<file path="src/rtl/pipe_stage_array.sv">
// pipe_stage_array: elastic register pipeline, LANES x WIDTH bits wide, DEPTH
// stages deep, valid/ready handshake on both ends. Each stage is its own
// pipe_stage_reg instance so the flops sit one level down in the hierarchy.
//
// Ports:
//   clk, rst        clock, synchronous active-high reset
//   flush           synchronous clear of every stage valid bit
//   in_valid/ready  upstream handshake, in_data lane k at [k*WIDTH +: WIDTH]
//   out_valid/ready downstream handshake, out_data from the last stage
//   occupancy       registered count of valid stages (0..DEPTH)
//   stall_cnt       cycles with out_valid & !out_ready, saturating
//
// Optional feature macro: PIPE_STALL_STATS_EN. When undefined, stall_cnt is
// tied to zero and no counter flops exist; pipeline behaviour is unchanged.

module pipe_stage_reg #(
    parameter int W = 8
) (
    input  logic         clk,
    input  logic         rst,
    input  logic         flush,
    input  logic         load,
    input  logic         unload,
    input  logic [W-1:0] din,
    output logic         vld,
    output logic [W-1:0] dat
);
    always_ff @(posedge clk) begin
        if (rst) begin
            vld <= 1'b0;
            dat <= '0;
        end else begin
            if (flush)       vld <= 1'b0;
            else if (load)   vld <= 1'b1;
            else if (unload) vld <= 1'b0;
            // data only moves on a load; stale contents stay while vld=0
            if (load) dat <= din;
        end
    end
endmodule

module pipe_stage_array #(
    parameter int WIDTH = 4,
    parameter int LANES = 2,
    parameter int DEPTH = 3
) (
    input  logic                        clk,
    input  logic                        rst,
    input  logic                        flush,
    input  logic                        in_valid,
    output logic                        in_ready,
    input  logic [LANES*WIDTH-1:0]      in_data,
    output logic                        out_valid,
    input  logic                        out_ready,
    output logic [LANES*WIDTH-1:0]      out_data,
    output logic [$clog2(DEPTH+1)-1:0]  occupancy,
    output logic [15:0]                 stall_cnt
);
    localparam int BUS   = LANES * WIDTH;
    localparam int OCC_W = $clog2(DEPTH + 1);

    logic           v  [DEPTH];
    logic [BUS-1:0] d  [DEPTH];
    logic           mv [DEPTH];
    logic           ld [DEPTH];

    // Move chain resolved from the output backwards: a stage moves when it is
    // valid and the stage after it has room (empty or itself moving).
    always_comb begin
        logic room;
        room = out_ready;
        for (int i = 0; i < DEPTH; i++) mv[i] = 1'b0;
        for (int i = DEPTH - 1; i >= 0; i--) begin
            mv[i] = v[i] & room;
            room  = !v[i] | mv[i];
        end
        in_ready = room & !flush & !rst;
    end

    // Loads are suppressed during flush so data registers stay put.
    always_comb begin
        ld[0] = in_valid & in_ready;
        for (int i = 1; i < DEPTH; i++) ld[i] = mv[i-1] & !flush;
    end

    for (genvar i = 0; i < DEPTH; i++) begin : g_stage
        pipe_stage_reg #(.W(BUS)) u_stage (
            .clk    (clk),
            .rst    (rst),
            .flush  (flush),
            .load   (ld[i]),
            .unload (mv[i]),
            .din    ((i == 0) ? in_data : d[(i == 0) ? 0 : i-1]),
            .vld    (v[i]),
            .dat    (d[i])
        );
    end

    assign out_valid = v[DEPTH-1];
    assign out_data  = d[DEPTH-1];

    // Occupancy tracks accepts minus emits instead of re-counting v bits.
    always_ff @(posedge clk) begin
        if (rst || flush) occupancy <= '0;
        else occupancy <= occupancy + OCC_W'(ld[0]) - OCC_W'(mv[DEPTH-1]);
    end

`ifdef PIPE_STALL_STATS_EN
    // Cleared by rst only; flush leaves the statistics alone.
    always_ff @(posedge clk) begin
        if (rst) stall_cnt <= '0;
        else if (out_valid && !out_ready && stall_cnt != 16'hFFFF)
            stall_cnt <= stall_cnt + 16'd1;
    end
`else
    assign stall_cnt = 16'h0000;
`endif

endmodule

</file>
<file path="config.mk">
export PLATFORM = ihp-sg13g2
export DESIGN_NAME = pipe_stage_array
export DESIGN_NICKNAME = d
export VERILOG_FILES = /design/src/rtl/pipe_stage_array.sv
export SDC_FILE = /design/constraint.sdc
export NUM_CORES = 1
export LEC_CHECK = 0
export BUFFER_PORTS_ARGS = -buffer_cell sg13g2_buf_4
export CAP_MARGIN = 10
export CORE_ASPECT_RATIO = 1.2
export CORE_UTILIZATION = 50
export CTS_CLUSTER_SIZE = 8
export DETAILED_ROUTE_END_ITERATION = 7
export GPL_TIMING_DRIVEN = 0
export PLACE_DENSITY = 0.8
export SLEW_MARGIN = 20
export SYNTH_ARGS = -nofsm -noshare
export SYNTH_HDL_FRONTEND = slang
export SYNTH_SLANG_ARGS = --single-unit
</file>
<file path="constraint.sdc">
create_clock -name clk -period 1.4 [get_ports clk]
set_input_delay 0.28 -clock clk [delete_from_list [all_inputs] [get_ports clk]]
set_output_delay 0.28 -clock clk [all_outputs]
set_load 0.1 [all_outputs]
</file>
Yosys cells after proc, flatten, opt, wreduce, memory -nomap -nowiden
Index checks and enable logic that the tools add are counted.
{"block": "word_totals", "reg_bits": 29, "input_bits": 13, "out_inout_bits": 28, "word_cells": 36}
{"block": "op_classes", "n_addsub": 2, "n_mux": 6, "n_bitwise": 11, "n_reduce_logical": 10}
{"cell": "AND 1 bit", "count": 8}
{"cell": "2-to-1 mux 1 bit", "count": 6}
{"cell": "nonzero test 2 bit", "count": 3}
{"cell": "logical NOT 1 bit", "count": 5}
{"cell": "bitwise OR 1 bit", "count": 3}
{"cell": "adder 2 x 1 -> 2 bit", "count": 1}
{"cell": "OR reduction 2 bit", "count": 1}
{"cell": "subtractor 2 x 1 -> 2 bit", "count": 1}
{"cell": "logical OR 1 bit", "count": 1}

Depth between registers and ports, before layout
{"block": "logic_depth", "ltp_word": 11, "depth_mapped": 8, "ltp_nobuf": 5}

Hierarchy
From an unflattened synthesis, not the netlist that was laid out.
{"block": "hier_totals", "hier_cells": 160, "hier_area_um2": 2587.3}
{"mod": "pipe_stage_reg", "instances": 3, "cells_each": 39, "area_per_inst_um2": 713.1, "seq_area_each_um2": 440.9}
{"mod": "pipe_stage_array", "instances": 1, "cells_each": 43, "area_per_inst_um2": 448.2, "seq_area_each_um2": 98.0}

Worst setup path after synthesis
OpenSTA, ideal clock, no wires.
{"block": "synth_path", "path_kind": "reg-to-output", "from": "register g_stage[2].u_stage.vld", "to": "output in_ready", "arrival_ns": 1.060, "required_ns": 1.120, "path_slack_ns": 0.060, "stages_incl_launch_ff": 6, "n_path_buf": 2, "path_cell_list": "dfrbpq_1 > nand3b_1 > o21ai_1 > buf_4 > inv_8 > buf_16"}
{"block": "synth_between", "elab_chain_len": 8}
{"item": "start, declared", "line": "25", "text": "output logic vld,"}
{"item": "start signal, assigned", "line": "30", "text": "vld <= 1'b0;"}
{"item": "start signal, assigned", "line": "33", "text": "if (flush) vld <= 1'b0;"}
{"item": "start signal, assigned", "line": "34", "text": "else if (load) vld <= 1'b1;"}
{"item": "AND 1 bit or logical NOT 1 bit (tied branches)", "line": "74, 75"}
{"item": "bitwise OR 1 bit (*)", "line": "75", "text": "room = !v[i] | mv[i];"}
{"item": "AND 1 bit (*)", "line": "74", "text": "mv[i] = v[i] & room;"}
{"item": "bitwise OR 1 bit (*)", "line": "75"}
{"item": "AND 1 bit (*)", "line": "74"}
{"item": "bitwise OR 1 bit (*)", "line": "75"}
{"item": "AND 1 bit (*) (2 in series)", "line": "77", "text": "in_ready = room & !flush & !rst;"}
{"item": "end, declared", "line": "51", "text": "output logic in_ready,"}
Mark *: on every way between the ends. The rest lies on a longest branch, timed or not.

Worst setup path after layout
{"block": "layout_path", "from": "register g_stage[1].u_stage.vld", "to": "output in_ready"}
{"block": "layout_between", "elab_chain_len": 6}
{"item": "start, declared", "line": "25"}
{"item": "start signal, assigned", "line": "30"}
{"item": "start signal, assigned", "line": "33"}
{"item": "start signal, assigned", "line": "34"}
{"item": "AND 1 bit or logical NOT 1 bit (tied branches)", "line": "74, 75"}
{"item": "bitwise OR 1 bit (*)", "line": "75"}
{"item": "AND 1 bit (*)", "line": "74"}
{"item": "bitwise OR 1 bit (*)", "line": "75"}
{"item": "AND 1 bit (*) (2 in series)", "line": "77"}
Marks and branches as above.

==> results.cfg <==
[power_and_ir_drop]
p_leak_nw = 110.9
p_total_w = 0.001779
ir_worst_vdd_mv = 7.658
pwr_density_cell_nw_per_um2 = 490.5
seq_power_share_pct = 63.9
power_frac_comb_pct = 11.2
netSwitchingFraction_pct = 19.64
power_frac_clock_pct = 24.9
net-switching-power_w = 0.0003493
power.internal_w = 0.001429

[floorplan]
core-area_um2 = 5044
row_count = 20
die_w_um = 102.3
die_area_um2 = 11840
start_util_pct = 53.88
ios = 41
taps = 0
die_height_um = 115.8

[clocking]
tritoncts = built
cts_made_buffers = 9
clk_pin_slew_ns = 0.04
clock_sinks = 29
ctsRootBufferMaster = buf_4
clk_latency_ns = 0.21
cts.path.max_buffers = 2
cts_max_level = 3

[logic_synthesis]
ys_ff_latch = 29
yosys_warnings = 1
yosysTopAreaCell = dfrbpq_1
synth_ff_type = dfrbpq_1
synth_area_per_cell_um2 = 17.76
ys_top_cells_by_area = dfrbpq_1 52%, mux2_1 11%, buf_1 7.2%, nor2b_1 6.0%, a21oi_1 3.7%
seq_area_frac_synth_pct = 52.27
syn_area_um2 = 2718
ys_types = 27
netlist.area_leader.share_pct = 52.27
syn_inst = 153

[global_route]
antenna_found_initial = 0
grt_overflow_total = 0
gr-usage-all-layers_pct = 6.262
grt_pass1_wl_um = 7891
grt_start_max_net_pins = 9
grt_pass1_vias = 1210

[routing]
wl_per_cell_um = 20.52
drt-vias-per-instance = 4.917
wirelength_um = 4924
ant_nets = 0
detailroute.via_count = 1180
drcViolationCount = 0
first_pass_iters = 4
drt_iter0_drc = 65

[placed_design]
port_buffers = 23
place_hpwl_um = 3775
place_ws_ns = -0.1517
place_congestion = 0.5389

[critical_path]
endpoint_kind = output pin
arrival_ns = 1.05
r2r_cells = 9
startpoint = g_stage[1].u_stage.vld
cp_max_fo = 8
r2r_start = g_stage[1].u_stage.vld
critPathLaunchType = flop
critPathKind = flop to output pin
r2r_slack_ns = 0.23
critPathRequiredTime_ns = 1.12
crit_end = in_ready
rr_endpoint = occupancy[1]

[sta]
hold_viol = 0
report.final.setup_viol = 0
slew-limit-headroom_pct = 92.60
fmax_mhz = 754.0
skew_ns = 0.003698
rsz0062_at_grt = false
hold_ws_ns = 0.2295
drv_slew = 0
worst_pin_slew_ns = 0.1855
period_share_pct = 94.73
fin_setup_tns_ns = 0
postLayoutSetupSlackWorst_ns = 0.07381
period_minus_slack_ns = 1.326
drv_fanout = 0

[final_layout]
n_fill_cell = 231
mostFrequentLayoutCells = 35 x buf_1, 34 x buf_4, 29 x tiehi
area_growth_pct = 33.44
layout_commonest_cell = buf_1
num_antenna_cells = 0
drive_gt1_share_pct = 17.92
fin_nets = 252

[run_status]
status = completed

[flow_run]
cap_violations = 0

[hold_path]
min_path_type = input pin to flop
## state kept, by name, indices dropped and copies added, names as in the netlist
register,cells
g_stage.u_stage.dat,24
g_stage.u_stage.vld,3
occupancy,2
## cell usage after synthesis (3+ instances only)
cell,number
a21oi_1,11
nor2b_1,18
nor2_1,3
nand3_1,10
and2_1,3
mux2_1,16
buf_1,27
nand3b_1,4
buf_4,3
o21ai_1,9
inv_1,3
dfrbpq_1,29
## how the worst min path moves through the flow
stage / slack (ns) / from / end / cells past startpoint
finish: 0.23 / rst / g_stage[0].u_stage.dat[1] / 2
global route: 0.22 / rst / g_stage[0].u_stage.dat[2] / 2
CTS: 0.23 / rst / g_stage[0].u_stage.dat[2] / 2
detailed placement: 0.29 / g_stage[0].u_stage.dat[0] / g_stage[0].u_stage.dat[0] / 2
global placement: 0.29 / g_stage[0].u_stage.dat[0] / g_stage[0].u_stage.dat[0] / 2
floorplan: 0.28 / g_stage[0].u_stage.dat[0] / g_stage[0].u_stage.dat[0] / 2
## metrics by stage
stage	std cells	util, %	cell area (um^2)
finish	240	71.91	3627
global route	240	71.91	3627
CTS	237	71.01	3582
detailed placement	224	67.41	3400
global placement	219	66.69	3364
floorplan	196	-	3030
## kinds of logic after synthesis
group	after synthesis	synth area share, %
flip-flops	29	52.27
AND/OR/NAND/NOR	47	16.49
multiplexers	16	10.68
XOR/XNOR	1	0.5341
AO/OA/AOI/OAI	21	7.075
buffers and inverters	37	12.42
other	2	0.5341
## power by group through the flow
stage / logic (W) / clock network, W / registers, W
2_1_floorplan: 0.000147 / 0 / 0.00115
3_3_place_gp: 0.000180 / 0 / 0.00115
6_report: 0.000199 / 0.000443 / 0.00114
4_1_cts: 0.000191 / 0.000451 / 0.00114
3_5_place_dp: 0.000186 / 0 / 0.00115
5_1_grt: 0.000212 / 0.000488 / 0.00114
## timing repair
| action | in CTS | in global routing |
|---|---|---|
| endpoints found under the setup margin | 9 | 1 |
| hold buffers | 0 | 0 |
| resized for setup | 5 | 2 |
| gates cloned | 0 | 0 |
| setup buffers | 1 | 3 |
| pin swaps | 2 | 2 |
## critical path, stage by stage, from the launching register on
cell      delay [ns]
dfrbpq_2        0.20
nand3b_1        0.12
o21ai_1         0.12
buf_4           0.12
buf_8           0.09
inv_8           0.03
buf_16          0.07
buf_16          0.08
## layout make-up
type                            count  area [um^2]  area share [%]
Sequential cell                    29         1424           39.27
Tie cell                           45        326.6           9.004
Timing Repair Buffer               32        446.3           12.31
Clock buffer                        9        130.6           3.602
Buffer                             33        303.0           8.354
Multi-Input combinational cell     85        945.3           26.06
Inverter                            4        34.47          0.9505
Clock inverter                      3        16.33          0.4502
## layer usage
| layer | global-route usage (%) | vias to the layer above | routed length, um | part of all wire (%) |
|---|---|---|---|---|
| Metal5 | 0 | - | 0 | 0 |
| Metal2 | 17.31 | 501 | 2721 | 55 |
| Metal4 | 0 | 0 | 227 | 4.6 |
| Metal3 | 8.871 | 42 | 1975 | 40 |
| Metal1 | - | 637 | - | - |
No activity file was read; power rests on OpenSTA's default activity.
